[config.mk]
export PLATFORM = asap7
export DESIGN_NAME = ins_l2_refill_engine
export DESIGN_NICKNAME = d
export VERILOG_FILES = /design/src/rtl/ins_l2_refill_engine_pkg.sv /design/src/rtl/ins_l2_refill_engine_beat_fifo.sv /design/src/rtl/ins_l2_refill_engine.sv
export SDC_FILE = /design/constraint.sdc
export NUM_CORES = 1
export LEC_CHECK = 0
export ABC_AREA = 1
export BUFFER_PORTS_ARGS = -buffer_cell BUFx4_ASAP7_75t_R
export CAP_MARGIN = 15
export CORE_MARGIN = 1.5
export CORE_UTILIZATION = 23
export CORNER = TC
export CTS_CLUSTER_DIAMETER = 15
export CTS_CLUSTER_SIZE = 20
export DETAILED_ROUTE_END_ITERATION = 7
export SLEW_MARGIN = 20
export SYNTH_ARGS = -nofsm -noshare
export SYNTH_HDL_FRONTEND = slang
export SYNTH_SLANG_ARGS = --single-unit
[constraint.sdc]
# times in ps, capacitances in fF
create_clock -name CLK -period 880 [get_ports CLK]
set_clock_uncertainty 15 [all_clocks]
set_input_delay 176 -clock CLK [delete_from_list [all_inputs] [get_ports CLK]]
set_output_delay 176 -clock CLK [all_outputs]
set_load 2 [all_outputs]
[src/rtl/ins_l2_refill_engine_pkg.sv]
// Shared definitions for the instruction-side L2 refill engine:
// FSM encoding, default bus geometry and the word-in-beat field width.
package ins_l2_refill_engine_pkg;

  typedef enum logic [1:0] {
    ST_IDLE  = 2'd0,
    ST_ISSUE = 2'd1,
    ST_DRAIN = 2'd2
  } refill_state_t;

  localparam int unsigned L2_BUS_WIDTH_DEF    = 128;
  localparam int unsigned BEATS_PER_BLOCK_DEF = 4;
  localparam int unsigned WORD_BITS           = 2;

endpackage

[src/rtl/ins_l2_refill_engine_beat_fifo.sv]
// Flop-based beat FIFO; head is presented as soon as occupancy is non-zero
// and the data output is forced to zero while empty.
module beat_fifo
  import ins_l2_refill_engine_pkg::*;
#(
  parameter int unsigned WIDTH = L2_BUS_WIDTH_DEF,
  parameter int unsigned DEPTH = BEATS_PER_BLOCK_DEF
) (
  input  logic             i_clk,
  input  logic             i_rst,
  input  logic             i_push,
  input  logic [WIDTH-1:0] i_data,
  input  logic             i_pop,
  output logic             o_valid,
  output logic [WIDTH-1:0] o_data
);

  localparam int unsigned PW = $clog2(DEPTH);
  localparam int unsigned CW = $clog2(DEPTH + 1);
  localparam logic [PW-1:0] PTR_ONE = PW'(1);
  localparam logic [CW-1:0] CNT_ONE = CW'(1);
  localparam logic [CW-1:0] CNT_FULL = CW'(DEPTH);

  logic [WIDTH-1:0] r_mem [DEPTH];
  logic [PW-1:0]    r_wr_ptr;
  logic [PW-1:0]    r_rd_ptr;
  logic [CW-1:0]    r_count;
  logic             w_do_push;
  logic             w_do_pop;

  assign w_do_pop  = i_pop & (r_count != '0);
  // A pop in the same cycle frees the slot, so push at full is still legal.
  assign w_do_push = i_push & ((r_count != CNT_FULL) | w_do_pop);
  assign o_valid   = (r_count != '0);
  assign o_data    = o_valid ? r_mem[r_rd_ptr] : '0;

  // Storage write port; contents need no reset.
  always_ff @(posedge i_clk) begin
    if (w_do_push) begin
      r_mem[r_wr_ptr] <= i_data;
    end
  end

  // Pointers and occupancy.
  always_ff @(posedge i_clk or posedge i_rst) begin
    if (i_rst) begin
      r_wr_ptr <= '0;
      r_rd_ptr <= '0;
      r_count  <= '0;
    end else begin
      if (w_do_push) begin
        r_wr_ptr <= r_wr_ptr + PTR_ONE;
      end
      if (w_do_pop) begin
        r_rd_ptr <= r_rd_ptr + PTR_ONE;
      end
      case ({w_do_push, w_do_pop})
        2'b10:   r_count <= r_count + CNT_ONE;
        2'b01:   r_count <= r_count - CNT_ONE;
        default: r_count <= r_count;
      endcase
    end
  end

endmodule

[src/rtl/ins_l2_refill_engine.sv]
// Instruction-cache line refill engine: accepts one miss at a time, issues
// the line's beats critical-first to memory and streams returns through a FIFO.
module ins_l2_refill_engine
  import ins_l2_refill_engine_pkg::*;
#(
  parameter int unsigned ADDRESS_WIDTH   = 32,
  parameter int unsigned L2_BUS_WIDTH    = L2_BUS_WIDTH_DEF,
  parameter int unsigned BEATS_PER_BLOCK = BEATS_PER_BLOCK_DEF
) (
  input  logic                     CLK,
  input  logic                     RST,
  input  logic                     ADDRESS_TO_L2_VALID_INS,
  output logic                     ADDRESS_TO_L2_READY_INS,
  input  logic [ADDRESS_WIDTH-3:0] ADDRESS_TO_L2_INS,
  output logic                     DATA_FROM_L2_VALID_INS,
  input  logic                     DATA_FROM_L2_READY_INS,
  output logic [L2_BUS_WIDTH-1:0]  DATA_FROM_L2_INS,
  output logic                     MEM_READ_VALID,
  input  logic                     MEM_READ_READY,
  output logic [ADDRESS_WIDTH-3:0] MEM_READ_ADDRESS,
  input  logic                     MEM_DATA_VALID,
  input  logic [L2_BUS_WIDTH-1:0]  MEM_DATA
);

  localparam int unsigned WAW    = ADDRESS_WIDTH - 2;
  localparam int unsigned BB     = $clog2(BEATS_PER_BLOCK);
  localparam int unsigned BASE_W = WAW - WORD_BITS - BB;
  localparam logic [BB-1:0] LAST_BEAT = BB'(BEATS_PER_BLOCK - 1);
  localparam logic [BB-1:0] ONE_BEAT  = BB'(1);

  refill_state_t     r_state;
  refill_state_t     w_next_state;
  logic [BASE_W-1:0] r_base;
  logic [BB-1:0]     r_crit;
  logic [BB-1:0]     r_issue_cnt;
  logic [BB-1:0]     r_pop_cnt;
  logic [BB-1:0]     w_beat;
  logic              w_req_hs;
  logic              w_mem_hs;
  logic              w_push;
  logic              w_pop;
  logic              w_fifo_valid;
  logic              w_unused;

  assign ADDRESS_TO_L2_READY_INS = (r_state == ST_IDLE);
  assign MEM_READ_VALID          = (r_state == ST_ISSUE);
  assign w_req_hs = ADDRESS_TO_L2_VALID_INS & ADDRESS_TO_L2_READY_INS;
  assign w_mem_hs = MEM_READ_VALID & MEM_READ_READY;
  // Returns for an aborted line may still trickle in after reset; drop them in IDLE.
  assign w_push   = MEM_DATA_VALID & (r_state != ST_IDLE);
  assign w_pop    = DATA_FROM_L2_READY_INS & w_fifo_valid;
  assign w_beat   = r_crit + r_issue_cnt;
  assign MEM_READ_ADDRESS = MEM_READ_VALID ? {r_base, w_beat, {WORD_BITS{1'b0}}} : '0;
  assign DATA_FROM_L2_VALID_INS = w_fifo_valid;
  assign w_unused = &{1'b0, ADDRESS_TO_L2_INS[WORD_BITS-1:0]};

  // State register.
  always_ff @(posedge CLK or posedge RST) begin
    if (RST) begin
      r_state <= ST_IDLE;
    end else begin
      r_state <= w_next_state;
    end
  end

  // Next-state decode.
  always_comb begin
    w_next_state = r_state;
    case (r_state)
      ST_IDLE: begin
        if (w_req_hs) begin
          w_next_state = ST_ISSUE;
        end else begin
          w_next_state = ST_IDLE;
        end
      end
      ST_ISSUE: begin
        if (w_mem_hs && (r_issue_cnt == LAST_BEAT)) begin
          w_next_state = ST_DRAIN;
        end else begin
          w_next_state = ST_ISSUE;
        end
      end
      ST_DRAIN: begin
        if (w_pop && (r_pop_cnt == LAST_BEAT)) begin
          w_next_state = ST_IDLE;
        end else begin
          w_next_state = ST_DRAIN;
        end
      end
      default: w_next_state = ST_IDLE;
    endcase
  end

  // Line address capture and beat counters; counters wrap modulo the line size.
  always_ff @(posedge CLK or posedge RST) begin
    if (RST) begin
      r_base      <= '0;
      r_crit      <= '0;
      r_issue_cnt <= '0;
      r_pop_cnt   <= '0;
    end else if (w_req_hs) begin
      r_base      <= ADDRESS_TO_L2_INS[WAW-1 -: BASE_W];
      r_crit      <= ADDRESS_TO_L2_INS[WORD_BITS +: BB];
      r_issue_cnt <= '0;
      r_pop_cnt   <= '0;
    end else begin
      if (w_mem_hs) begin
        r_issue_cnt <= r_issue_cnt + ONE_BEAT;
      end
      if (w_pop) begin
        r_pop_cnt <= r_pop_cnt + ONE_BEAT;
      end
    end
  end

  beat_fifo #(
    .WIDTH (L2_BUS_WIDTH),
    .DEPTH (BEATS_PER_BLOCK)
  ) u_beat_fifo (
    .i_clk   (CLK),
    .i_rst   (RST),
    .i_push  (w_push),
    .i_data  (MEM_DATA),
    .i_pop   (w_pop),
    .o_valid (w_fifo_valid),
    .o_data  (DATA_FROM_L2_INS)
  );

endmodule

==> impl_metrics.xml, run 1 <==
<?xml version="1.0" encoding="UTF-8"?>
<metrics>
  <group name="clock_tree">
    <metric name="hold_buf_cts" unit="">0</metric>
    <metric name="clkSinkCount" unit="">553</metric>
    <metric name="clock-root-buffer" unit="">BUFx8_ASAP7_75t_R</metric>
    <metric name="cts.clk_slew.worst_paths" unit="ps">15</metric>
    <metric name="cts_tree" unit="">done</metric>
    <metric name="cts_setup_buffers" unit="">0</metric>
    <metric name="clock_h_tree_levels" unit="">2</metric>
    <metric name="max-clock-path-buffers" unit="">3</metric>
    <metric name="worst_skew_late_latency" unit="ps">96</metric>
    <metric name="cts.repair.resized" unit="">0</metric>
    <metric name="cts_inserted_buffers" unit="">35</metric>
  </group>
  <group name="run">
    <metric name="timing.max_cap.violations" unit="">0</metric>
  </group>
  <group name="pwr">
    <metric name="cellInternalPower" unit="mW">2.96</metric>
    <metric name="netSwitchingPower" unit="mW">1.72</metric>
    <metric name="power.share.combinational" unit="">0.530</metric>
    <metric name="p_seq_frac" unit="">0.349</metric>
    <metric name="power.density" unit="nW/µm²">11400</metric>
    <metric name="power_frac_clock" unit="">0.121</metric>
    <metric name="cellLeakagePower" unit="nW">331</metric>
    <metric name="worst_vdd_ir" unit="mV">2.31</metric>
    <metric name="power.share.switching" unit="">0.367</metric>
  </group>
  <group name="routing">
    <metric name="ant_nets" unit="">0</metric>
    <metric name="routed-wl-m4" unit="µm">977</metric>
    <metric name="post_drt_wl_per_cell" unit="µm">2.80</metric>
    <metric name="post_drt_via_cell_ratio" unit="">7.61</metric>
    <metric name="postRouteWirelength" unit="µm">9400</metric>
    <metric name="drt_pass1_iterations" unit="">4</metric>
    <metric name="via_count" unit="">25581</metric>
    <metric name="wl_m3" unit="µm">4230</metric>
    <metric name="drc" unit="">0</metric>
    <metric name="first_iter_violations" unit="">507</metric>
    <metric name="m2_length" unit="µm">3900</metric>
  </group>
  <group name="worst_setup_path">
    <metric name="critical_path.startpoint_type" unit="">register</metric>
    <metric name="worst_setup_path_end_kind" unit="">output pin</metric>
    <metric name="cp_max_fo" unit="">108</metric>
    <metric name="crit_path_top_delay_cell" unit="">DFFASRHQNx1_ASAP7_75t_R</metric>
    <metric name="critical_path_class" unit="">reg -&gt; out</metric>
    <metric name="crit_arrival" unit="ps">492</metric>
    <metric name="critical-path-max-stage-delay" unit="ps">74</metric>
    <metric name="worstPathCellList" unit="">BUFx6f -&gt; BUFx6f -&gt; AO21x1 -&gt; AO21x1 -&gt; AOI21x1 -&gt; BUFx4</metric>
    <metric name="required_time_of_the_worst_setup_path" unit="ps">689</metric>
  </group>
  <group name="sta">
    <metric name="hold_violations" unit="">0</metric>
    <metric name="post-route-min-period" unit="ps">683</metric>
    <metric name="fin_hold_ws" unit="ps">46.5</metric>
    <metric name="setup_slack" unit="ps">197</metric>
    <metric name="final_min_period_over_clock_period" unit="">0.776</metric>
    <metric name="grt_setup_unrepaired" unit="">no</metric>
    <metric name="final_max_slew_viol_count" unit="">0</metric>
    <metric name="worst_slew_margin_rel" unit="">0.130</metric>
    <metric name="setup_viol_count_final" unit="">0</metric>
    <metric name="clock.fmax" unit="MHz">1460</metric>
    <metric name="final.setup.tns" unit="ps">0</metric>
    <metric name="timing_worst_slew_pin_value" unit="ps">278</metric>
  </group>
  <group name="synthesis">
    <metric name="post_synth.cell_area_avg" unit="µm²">0.133</metric>
    <metric name="async_flop_share" unit="">0.0741</metric>
    <metric name="synth-seq-area-share" unit="">0.446</metric>
    <metric name="syn-instance-count" unit="">2780</metric>
    <metric name="synth.largest_area_cell" unit="">DFFHQNx1_ASAP7_75t_R</metric>
    <metric name="combined_area_of_all_synthesized_cells" unit="µm²">370</metric>
    <metric name="synth.yosys.warnings" unit="">1</metric>
    <metric name="synth.distinct_cells" unit="">28</metric>
    <metric name="synth-seq-cells" unit="">553</metric>
    <metric name="synth_flop_cell" unit="">DFFHQNx1_ASAP7_75t_R</metric>
    <metric name="yosysTopAreaCellShare" unit="">0.404</metric>
    <metric name="synth.area.top_cells" unit="">DFFHQNx1_ASAP7_75t_R (40%), AO21x1_ASAP7_75t_R (19%), OAI21x1_ASAP7_75t_R (8.2%), OA21x2_ASAP7_75t_R (7.2%), NAND2x1_ASAP7_75t_R (6.3%)</metric>
  </group>
  <group name="die">
    <metric name="fp-row-count" unit="">148</metric>
    <metric name="floorplan.initialDensity" unit="">0.231</metric>
    <metric name="fp.coreArea" unit="µm²">1600</metric>
    <metric name="die-height" unit="µm">43.1</metric>
    <metric name="chipWidth" unit="µm">43.1</metric>
    <metric name="die_outline_area" unit="µm²">1860</metric>
    <metric name="io_pins" unit="">325</metric>
  </group>
  <group name="cells_and_area">
    <metric name="area.sequential" unit="µm²">165</metric>
    <metric name="multi_input_comb_area" unit="µm²">174</metric>
    <metric name="filler_cell_count" unit="">6796</metric>
    <metric name="drive_gt1_frac" unit="">0.233</metric>
    <metric name="antennaDiodeCount" unit="">0</metric>
    <metric name="num-nets-final" unit="">3141</metric>
    <metric name="area_growth" unit="%">11.5</metric>
  </group>
  <group name="place">
    <metric name="detailedPlace.worstSlack" unit="ps">258</metric>
    <metric name="place_hpwl" unit="µm">5840</metric>
    <metric name="place_congestion" unit="">0.538</metric>
    <metric name="numPortBuffers" unit="">320</metric>
  </group>
  <group name="worst_hold_path">
    <metric name="hold_class" unit="">reg -&gt; reg</metric>
  </group>
  <group name="global_route">
    <metric name="first_pass_grt_wire_length" unit="µm">13900</metric>
    <metric name="overflow" unit="">0</metric>
    <metric name="grt_start_max_net_pins" unit="">112</metric>
    <metric name="grt_pass1_vias" unit="">23251</metric>
    <metric name="grtUsageTotal" unit="">0.0594</metric>
  </group>
  <group name="run_status">
    <metric name="status" unit="">finished clean</metric>
  </group>
</metrics>
-- area by class of cell --
| cell class | count | area share |
|---|---|---|
| clock buffer | 44 | 0.0294 |
| clock inverter | 5 | 0.00237 |
| inverter | 173 | 0.0188 |
| multi-input combinational | 1800 | 0.421 |
| sequential | 553 | 0.400 |
| tap | 371 | 0.0263 |
| tie | 43 | 0.00457 |
| timing repair buffer | 371 | 0.0969 |
-- sequential cells by signal, summed over array words and instances (netlist names) --
name,flops
u_beat_fifo.r_mem,512
r_state,2
u_beat_fifo.r_count,3
r_issue_cnt,2
u_beat_fifo.r_rd_ptr,2
u_beat_fifo.r_wr_ptr,2
r_crit,2
r_pop_cnt,2
r_base,26
-- layer usage --
metal,vias to the layer above,share of wire,global-route usage
M5,0,0.031,0.0133
M3,1285,0.45,0.112
M4,220,0.10,0.0248
M2,14314,0.41,0.141
M7,-,0,0
M1,9762,-,-
M6,0,0,0
-- cell families (layout without fill, tap and decap cells) --
family / count (synthesis) / count (layout) / synth area share
buf+inv: 425 / 593 / 0.0839
simple gates: 342 / 342 / 0.0821
other cells: 2 / 43 / 0.000237
xor+xnor: 7 / 7 / 0.00304
compound gates: 1451 / 1451 / 0.385
flops: 553 / 553 / 0.446
-- path summary, 6_finish.rpt --
check | startpoint | end | slack [ps] | cells past startpoint
max | u_beat_fifo.r_rd_ptr[1] | DATA_FROM_L2_INS[42] | 197 | 6
min | u_beat_fifo.r_count[1] | u_beat_fifo.r_count[1] | 47 | 1
max reg2reg | r_state[1] | u_beat_fifo.r_mem[0][107] | 271 | 7
min reg2reg | u_beat_fifo.r_count[1] | u_beat_fifo.r_count[1] | 47 | 1
max in group asynchronous | RST | u_beat_fifo.r_count[1] | 689 | 3
min in group asynchronous | RST | r_base[7] | 107 | 3
-- power groups by stage --
stage                     Sequential (mW)  Clock [mW]  Combinational [mW]
after floorplan                      1.64           0                1.94
after global placement               1.66           0                2.48
after detailed placement             1.66           0                2.48
after CTS                            1.64       0.576                2.49
after global routing                 1.66       0.600                2.62
final                                1.64       0.567                2.48
-- synth_stat cells, types with 2 or more instances --
master and n:
AND3x1_ASAP7_75t_R 31, AO21x1_ASAP7_75t_R 800, AOI21x1_ASAP7_75t_R 131, BUFx12f_ASAP7_75t_R 11, BUFx2_ASAP7_75t_R 161, BUFx3_ASAP7_75t_R 34, BUFx4f_ASAP7_75t_R 31, BUFx6f_ASAP7_75t_R 15
DFFASRHQNx1_ASAP7_75t_R 41, DFFHQNx1_ASAP7_75t_R 512, INVx1_ASAP7_75t_R 172, NAND2x1_ASAP7_75t_R 264, NAND2x2_ASAP7_75t_R 2, NOR2x1_ASAP7_75t_R 37, NOR3x1_ASAP7_75t_R 2, OA21x2_ASAP7_75t_R 260
OAI21x1_ASAP7_75t_R 260, XOR2x2_ASAP7_75t_R 6
-- placed cells by master, fill, tap and decap left out, types with 2 or more instances in the layout --
master                   instances
BUFx24_ASAP7_75t_R               4
BUFx2_ASAP7_75t_R                4
XOR2x2_ASAP7_75t_R               6
INVx6_ASAP7_75t_R                2
INVx1_ASAP7_75t_R              169
NAND2x1_ASAP7_75t_R            264
NOR2x1_ASAP7_75t_R              37
AOI21x1_ASAP7_75t_R            131
BUFx10_ASAP7_75t_R               7
INVx4_ASAP7_75t_R                3
DFFHQNx1_ASAP7_75t_R           512
BUFx8_ASAP7_75t_R                5
AND3x1_ASAP7_75t_R              31
DFFASRHQNx1_ASAP7_75t_R         41
NOR3x1_ASAP7_75t_R               2
TIELOx1_ASAP7_75t_R              2
INVx3_ASAP7_75t_R                2
OAI21x1_ASAP7_75t_R            260
BUFx6f_ASAP7_75t_R              12
BUFx3_ASAP7_75t_R               28
AO21x1_ASAP7_75t_R             800
BUFx4_ASAP7_75t_R              320
TIEHIx1_ASAP7_75t_R             41
BUFx4f_ASAP7_75t_R               2
BUFx16f_ASAP7_75t_R             33
NAND2x2_ASAP7_75t_R              2
OA21x2_ASAP7_75t_R             260
-- critical path: cells and delay by family, from the launching register on --
family	cells	cell delay, ps
buffers and inverters	3	158
AOI/OAI and AO/OA	3	83
DFF	1	74
-- per-stage QoR --
stage               instance area [µm²]  utilization  cells  power [mW]
global route                        412        0.257   3360        4.87
floorplan                           371            -   2821        3.58
CTS                                 410        0.256   3356        4.71
finish                              412        0.257   3360        4.68
global placement                    397        0.248   3307        4.14
detailed placement                  397        0.248   3307        4.15
No activity file was read; power rests on OpenSTA's default activity.
==> run 2: changes to the inputs <==
==> constraint.sdc (replaced) <==
# times in ps, capacitances in fF
create_clock -name CLK -period 635 [get_ports CLK]
set_clock_uncertainty 15 [all_clocks]
set_input_delay 127 -clock CLK [delete_from_list [all_inputs] [get_ports CLK]]
set_output_delay 127 -clock CLK [all_outputs]
set_load 2 [all_outputs]
==> run 2 against run 1 <==
  * Sequential cell count unchanged
  * Critical path depth stayed put
  * Final area up 0.96%
  * Combinational power is 41% higher
  * Register-to-register slack worse by 97 ps
==> impl_metrics.xml, run 2 (synthesis results as in run 1) <==
<?xml version="1.0" encoding="UTF-8"?>
<metrics>
  <group name="run_status">
    <metric name="status" unit="">finished clean</metric>
  </group>
  <group name="routing">
    <metric name="via_count" unit="">25634</metric>
    <metric name="post_drt_wl_per_cell" unit="µm">2.79</metric>
    <metric name="post_drt_via_cell_ratio" unit="">7.54</metric>
    <metric name="first_iter_violations" unit="">529</metric>
    <metric name="drt_pass1_iterations" unit="">4</metric>
    <metric name="ant_nets" unit="">0</metric>
    <metric name="postRouteWirelength" unit="µm">9470</metric>
    <metric name="drc" unit="">0</metric>
  </group>
  <group name="cells_and_area">
    <metric name="num-nets-final" unit="">3178</metric>
    <metric name="drive_gt1_frac" unit="">0.243</metric>
    <metric name="max_flop_register" unit="">u_beat_fifo.r_mem</metric>
    <metric name="largest_register_ffs" unit="">512</metric>
    <metric name="layout.cell_area.non_filler" unit="µm²">416</metric>
    <metric name="stdcell_count" unit="">3399</metric>
    <metric name="most-common-layout-cells" unit="">AO21x1_ASAP7_75t_R (800), DFFHQNx1_ASAP7_75t_R (512), BUFx4_ASAP7_75t_R (320)</metric>
    <metric name="antennaDiodeCount" unit="">0</metric>
    <metric name="top_regs" unit="">u_beat_fifo.r_mem (512), r_base (26), u_beat_fifo.r_count (3)</metric>
    <metric name="leading_cell_type_in_the_layout_fill_and_taps_excluded" unit="">AO21x1_ASAP7_75t_R</metric>
    <metric name="filler_cell_count" unit="">6835</metric>
    <metric name="fin_util" unit="">0.260</metric>
    <metric name="area_growth" unit="%">12.5</metric>
  </group>
  <group name="worst_setup_path">
    <metric name="required_time_of_the_worst_setup_path" unit="ps">493</metric>
    <metric name="cp_max_fo" unit="">80</metric>
    <metric name="critical_path_class" unit="">reg -&gt; out</metric>
    <metric name="critical_path.startpoint_type" unit="">register</metric>
    <metric name="crit_arrival" unit="ps">465</metric>
    <metric name="worst_setup_path_end_kind" unit="">output pin</metric>
  </group>
  <group name="die">
    <metric name="die-height" unit="µm">43.1</metric>
    <metric name="die_outline_area" unit="µm²">1860</metric>
    <metric name="fp-row-count" unit="">148</metric>
    <metric name="fp.coreArea" unit="µm²">1600</metric>
    <metric name="io_pins" unit="">325</metric>
    <metric name="floorplan.initialDensity" unit="">0.231</metric>
    <metric name="chipWidth" unit="µm">43.1</metric>
  </group>
  <group name="clock_tree">
    <metric name="worst_skew_late_latency" unit="ps">95</metric>
    <metric name="clock_h_tree_levels" unit="">2</metric>
    <metric name="clkSinkCount" unit="">553</metric>
    <metric name="max-clock-path-buffers" unit="">3</metric>
    <metric name="clock-root-buffer" unit="">BUFx8_ASAP7_75t_R</metric>
    <metric name="cts_inserted_buffers" unit="">36</metric>
    <metric name="hold_buf_cts" unit="">0</metric>
    <metric name="cts.clk_slew.worst_paths" unit="ps">16</metric>
    <metric name="cts_setup_buffers" unit="">0</metric>
    <metric name="cts.repair.resized" unit="">0</metric>
    <metric name="cts_tree" unit="">done</metric>
  </group>
  <group name="global_route">
    <metric name="overflow" unit="">0</metric>
    <metric name="grt_start_max_net_pins" unit="">124</metric>
    <metric name="first_pass_grt_wire_length" unit="µm">14000</metric>
    <metric name="grt_pass1_vias" unit="">23410</metric>
    <metric name="grtUsageTotal" unit="">0.0599</metric>
  </group>
  <group name="sta">
    <metric name="setup_viol_count_final" unit="">0</metric>
    <metric name="grt_setup_unrepaired" unit="">no</metric>
    <metric name="final_max_slew_viol_count" unit="">0</metric>
    <metric name="hold_violations" unit="">0</metric>
    <metric name="worst_slew_margin_rel" unit="">0.279</metric>
    <metric name="post-route-min-period" unit="ps">607</metric>
    <metric name="final.setup.tns" unit="ps">0</metric>
    <metric name="setup_slack" unit="ps">28.3</metric>
    <metric name="clock.fmax" unit="MHz">1650</metric>
    <metric name="timing_worst_slew_pin_value" unit="ps">231</metric>
    <metric name="fin_hold_ws" unit="ps">43.6</metric>
    <metric name="final_min_period_over_clock_period" unit="">0.955</metric>
  </group>
  <group name="pwr">
    <metric name="cellLeakagePower" unit="nW">338</metric>
    <metric name="worst_vdd_ir" unit="mV">3.03</metric>
    <metric name="netSwitchingPower" unit="mW">2.40</metric>
    <metric name="finalPower" unit="mW">6.53</metric>
    <metric name="p_seq_frac" unit="">0.347</metric>
    <metric name="power.density" unit="nW/µm²">15700</metric>
    <metric name="power.share.combinational" unit="">0.534</metric>
    <metric name="power.share.switching" unit="">0.368</metric>
    <metric name="power_frac_clock" unit="">0.120</metric>
    <metric name="cellInternalPower" unit="mW">4.13</metric>
  </group>
  <group name="place">
    <metric name="place_hpwl" unit="µm">6140</metric>
    <metric name="place_congestion" unit="">0.544</metric>
    <metric name="dpl_cell_area" unit="µm²">401</metric>
    <metric name="placed_cells" unit="">3343</metric>
    <metric name="numPortBuffers" unit="">320</metric>
    <metric name="detailedPlace.worstSlack" unit="ps">155</metric>
  </group>
  <group name="run">
    <metric name="timing.max_cap.violations" unit="">0</metric>
  </group>
  <group name="worst_hold_path">
    <metric name="hold_class" unit="">in -&gt; reg</metric>
  </group>
</metrics>
[run 2: changes by cell type in the layout (fill, tap and decap cells not counted), moves of 2 or more]
cell	previous run	this run
BUFx4f_ASAP7_75t_R	2	0
BUFx2_ASAP7_75t_R	4	7
BUFx6f_ASAP7_75t_R	12	24
BUFx3_ASAP7_75t_R	28	53
[run 2: layout make-up]
class | instances | area [µm²] | area share
multi-input cells | 1800 | 174 | 0.417
well taps | 371 | 10.8 | 0.0260
clock inverters | 7 | 1.34 | 0.00323
repair buffers | 407 | 43.8 | 0.105
inverters | 173 | 7.73 | 0.0186
flip-flops and latches | 553 | 165 | 0.396
clock buffers | 45 | 11.9 | 0.0285
tie cells | 43 | 1.88 | 0.00452
[run 2: power groups by stage]
stage          sequential, mW  combinational [mW]  clock (mW)
6_report                 2.26                3.49       0.782
5_1_grt                  2.29                3.68       0.829
4_1_cts                  2.26                3.51       0.796
3_5_place_dp             2.30                3.49           0
3_3_place_gp             2.30                3.48           0
2_1_floorplan            2.27                2.69           0
[run 2: critical path, stage by stage, from the launching register on]
cell,delay (ps)
DFFASRHQNx1_ASAP7_75t_R,73
BUFx10_ASAP7_75t_R,45
BUFx10_ASAP7_75t_R,48
AO21x1_ASAP7_75t_R,51
AO21x1_ASAP7_75t_R,25
AOI21x1_ASAP7_75t_R,17
BUFx4_ASAP7_75t_R,36
[run 2: path summary, 6_finish.rpt]
kind / from / to / slack (ps) / cells after the start
min reg2reg: u_beat_fifo.r_mem[2][4] / u_beat_fifo.r_mem[2][4] / 47 / 2
max: u_beat_fifo.r_rd_ptr[1] / DATA_FROM_L2_INS[108] / 28 / 6
min: ADDRESS_TO_L2_INS[15] / r_base[11] / 44 / 2
min in group asynchronous: RST / r_base[7] / 61 / 3
max in group asynchronous: RST / u_beat_fifo.r_wr_ptr[1] / 495 / 3
max reg2reg: r_state[1] / u_beat_fifo.r_mem[0][39] / 174 / 8
[run 2: per-layer routing]
metal	vias up	wire length, µm	GRT usage
M4	227	921	0.0221
M2	14324	3940	0.145
M1	9838	-	-
M5	3	318	0.0140
M3	1242	4290	0.113
M6	0	9	0
M7	-	0	0
==> run 3: changes to the inputs <==
--- a/config.mk
+++ b/config.mk
@@ -14,6 +14,7 @@
 export CTS_CLUSTER_DIAMETER = 15
 export CTS_CLUSTER_SIZE = 20
 export DETAILED_ROUTE_END_ITERATION = 7
+export REMOVE_ABC_BUFFERS = 1
 export SLEW_MARGIN = 20
 export SYNTH_ARGS = -nofsm -noshare
 export SYNTH_HDL_FRONTEND = slang
==> run 3 against run 2 <==
  * Via count fell by 1.3%
  * Maximum frequency up 0.78%
  * Routed wire length shrank 2.3%
  * Sequential power hardly changed
  * Clock power rose by 11%
  * Final area about the same
  * Setup slack improved by 4.7 ps
  * Hold slack got worse by 4.3 ps
  * First-iteration DRC count is 23% lower
  * Critical path depth unchanged
  * Largest cell class unchanged
  * Highest routed layer is now M5
==> impl_metrics.xml, run 3 (synthesis results as in run 1) <==
<?xml version="1.0" encoding="UTF-8"?>
<metrics>
  <group name="cells_and_area">
    <metric name="drive_gt1_frac" unit="">0.241</metric>
    <metric name="multi_input_comb_area" unit="µm²">174</metric>
    <metric name="most-common-layout-cells" unit="">AO21x1_ASAP7_75t_R (800), DFFHQNx1_ASAP7_75t_R (512), BUFx4_ASAP7_75t_R (320)</metric>
    <metric name="layout.cell_area.non_filler" unit="µm²">416</metric>
    <metric name="top_regs" unit="">u_beat_fifo.r_mem (512), r_base (26), u_beat_fifo.r_count (3)</metric>
    <metric name="leading_cell_type_in_the_layout_fill_and_taps_excluded" unit="">AO21x1_ASAP7_75t_R</metric>
    <metric name="area_growth" unit="%">12.6</metric>
    <metric name="filler_cell_count" unit="">6812</metric>
    <metric name="antennaDiodeCount" unit="">0</metric>
    <metric name="fin_util" unit="">0.260</metric>
    <metric name="max_flop_register" unit="">u_beat_fifo.r_mem</metric>
    <metric name="largest_register_ffs" unit="">512</metric>
    <metric name="num-nets-final" unit="">3168</metric>
    <metric name="area.sequential" unit="µm²">165</metric>
  </group>
  <group name="clock_tree">
    <metric name="clkSinkCount" unit="">553</metric>
    <metric name="clock-root-buffer" unit="">BUFx8_ASAP7_75t_R</metric>
    <metric name="cts_tree" unit="">done</metric>
    <metric name="hold_buf_cts" unit="">0</metric>
    <metric name="cts_setup_buffers" unit="">0</metric>
    <metric name="cts.repair.resized" unit="">0</metric>
    <metric name="worst_skew_late_latency" unit="ps">100</metric>
    <metric name="max-clock-path-buffers" unit="">3</metric>
    <metric name="cts_inserted_buffers" unit="">38</metric>
    <metric name="cts.clk_slew.worst_paths" unit="ps">16</metric>
    <metric name="clock_h_tree_levels" unit="">2</metric>
  </group>
  <group name="worst_setup_path">
    <metric name="reg2reg_depth" unit="">7</metric>
    <metric name="crit_path_top_delay_cell" unit="">DFFASRHQNx1_ASAP7_75t_R</metric>
    <metric name="worstPathCellList" unit="">BUFx6f -&gt; BUFx3 -&gt; AO21x1 -&gt; AO21x1 -&gt; AOI21x1 -&gt; BUFx4</metric>
    <metric name="critical_path_class" unit="">reg -&gt; out</metric>
    <metric name="crit_path_frequent_cell" unit="">AO21x1_ASAP7_75t_R</metric>
    <metric name="regToRegSetupSlack" unit="ps">174</metric>
    <metric name="crit_arrival" unit="ps">460</metric>
    <metric name="required_time_of_the_worst_setup_path" unit="ps">493</metric>
    <metric name="cp.buffers_inverters" unit="">3</metric>
    <metric name="timing.critical_path.depth" unit="">6</metric>
    <metric name="critical_path.startpoint_type" unit="">register</metric>
    <metric name="cp_max_fo" unit="">68</metric>
    <metric name="worst_setup_path_end_kind" unit="">output pin</metric>
    <metric name="critical-path-max-stage-delay" unit="ps">74</metric>
    <metric name="path_delay_family" unit="">buffers and inverters</metric>
  </group>
  <group name="place">
    <metric name="place_hpwl" unit="µm">5940</metric>
    <metric name="numPortBuffers" unit="">320</metric>
    <metric name="dpl_cell_area" unit="µm²">400</metric>
    <metric name="detailedPlace.worstSlack" unit="ps">144</metric>
    <metric name="place_congestion" unit="">0.533</metric>
  </group>
  <group name="sta">
    <metric name="timing_worst_slew_pin_value" unit="ps">240</metric>
    <metric name="final_min_period_over_clock_period" unit="">0.948</metric>
    <metric name="post-route-min-period" unit="ps">602</metric>
    <metric name="grt_setup_unrepaired" unit="">no</metric>
    <metric name="final_max_slew_viol_count" unit="">0</metric>
    <metric name="clock.fmax" unit="MHz">1660</metric>
    <metric name="worst_slew_margin_rel" unit="">0.250</metric>
    <metric name="setup_slack" unit="ps">32.9</metric>
    <metric name="setup_viol_count_final" unit="">0</metric>
    <metric name="hold_violations" unit="">0</metric>
  </group>
  <group name="pwr">
    <metric name="cellLeakagePower" unit="nW">337</metric>
    <metric name="power.density" unit="nW/µm²">15800</metric>
    <metric name="worst_vdd_ir" unit="mV">3.10</metric>
    <metric name="finalPower" unit="mW">6.57</metric>
  </group>
  <group name="global_route">
    <metric name="grt_start_max_net_pins" unit="">127</metric>
    <metric name="overflow" unit="">0</metric>
    <metric name="first_pass_grt_wire_length" unit="µm">13800</metric>
    <metric name="grt_pass1_vias" unit="">23556</metric>
    <metric name="grtUsageTotal" unit="">0.0584</metric>
  </group>
  <group name="run_status">
    <metric name="status" unit="">finished clean</metric>
  </group>
  <group name="routing">
    <metric name="post_drt_wl_per_cell" unit="µm">2.73</metric>
    <metric name="drc" unit="">0</metric>
    <metric name="postRouteWirelength" unit="µm">9260</metric>
    <metric name="ant_nets" unit="">0</metric>
    <metric name="first_iter_violations" unit="">405</metric>
    <metric name="post_drt_via_cell_ratio" unit="">7.46</metric>
    <metric name="drt_pass1_iterations" unit="">3</metric>
    <metric name="via_count" unit="">25311</metric>
  </group>
  <group name="worst_hold_path">
    <metric name="hold_class" unit="">in -&gt; reg</metric>
    <metric name="hold_depth" unit="">2</metric>
  </group>
  <group name="die">
    <metric name="die_outline_area" unit="µm²">1860</metric>
    <metric name="floorplan.initialDensity" unit="">0.231</metric>
    <metric name="chipWidth" unit="µm">43.1</metric>
    <metric name="fp-row-count" unit="">148</metric>
    <metric name="die-height" unit="µm">43.1</metric>
    <metric name="fp.coreArea" unit="µm²">1600</metric>
    <metric name="io_pins" unit="">325</metric>
  </group>
  <group name="run">
    <metric name="timing.max_cap.violations" unit="">0</metric>
  </group>
</metrics>
## run 3: path summary, 6_finish.rpt
check / startpoint / end
max in group asynchronous: RST / u_beat_fifo.r_count[1]
min in group asynchronous: RST / r_base[25]
min: ADDRESS_TO_L2_INS[24] / r_base[20]
min reg2reg: u_beat_fifo.r_count[1] / u_beat_fifo.r_count[1]
max reg2reg: r_state[1] / u_beat_fifo.r_mem[2][119]
max: u_beat_fifo.r_rd_ptr[1] / DATA_FROM_L2_INS[69]
## run 3: layout make-up
| cell class | instances | share of cell area |
|---|---|---|
| Clock buffer | 46 | 0.0325 |
| Clock inverter | 10 | 0.00483 |
| Inverter | 173 | 0.0186 |
| Multi-Input combinational cell | 1800 | 0.417 |
| Sequential cell | 553 | 0.396 |
| Tap cell | 371 | 0.0260 |
| Tie cell | 43 | 0.00452 |
| Timing Repair Buffer | 395 | 0.100 |
## run 3: per-layer routing
metal	vias to the layer above	wire, µm	track usage
M6	0	0	0
M4	276	652	0.0145
M7	-	0	0
M5	0	461	0.0194
M2	14100	3820	0.137
M1	9820	-	-
M3	1115	4330	0.114
## run 3: per-stage QoR
step,instances,hold slack (ps),setup TNS (ps)
2_1_floorplan,2569,44.5,-576539
3_3_place_gp,3333,46.8,0
3_5_place_dp,3333,47.0,0
4_1_cts,3389,24.2,0
5_1_grt,3391,26.6,0
6_report,3391,39.3,0
## run 3: power by group
group	switching, mW	leakage (nW)	total, mW	internal [mW]
clock	0.406	23.2	0.871	0.465
sequential	0.303	124	2.26	1.96
combinational	1.69	190	3.44	1.75
total	2.40	337	6.57	4.17
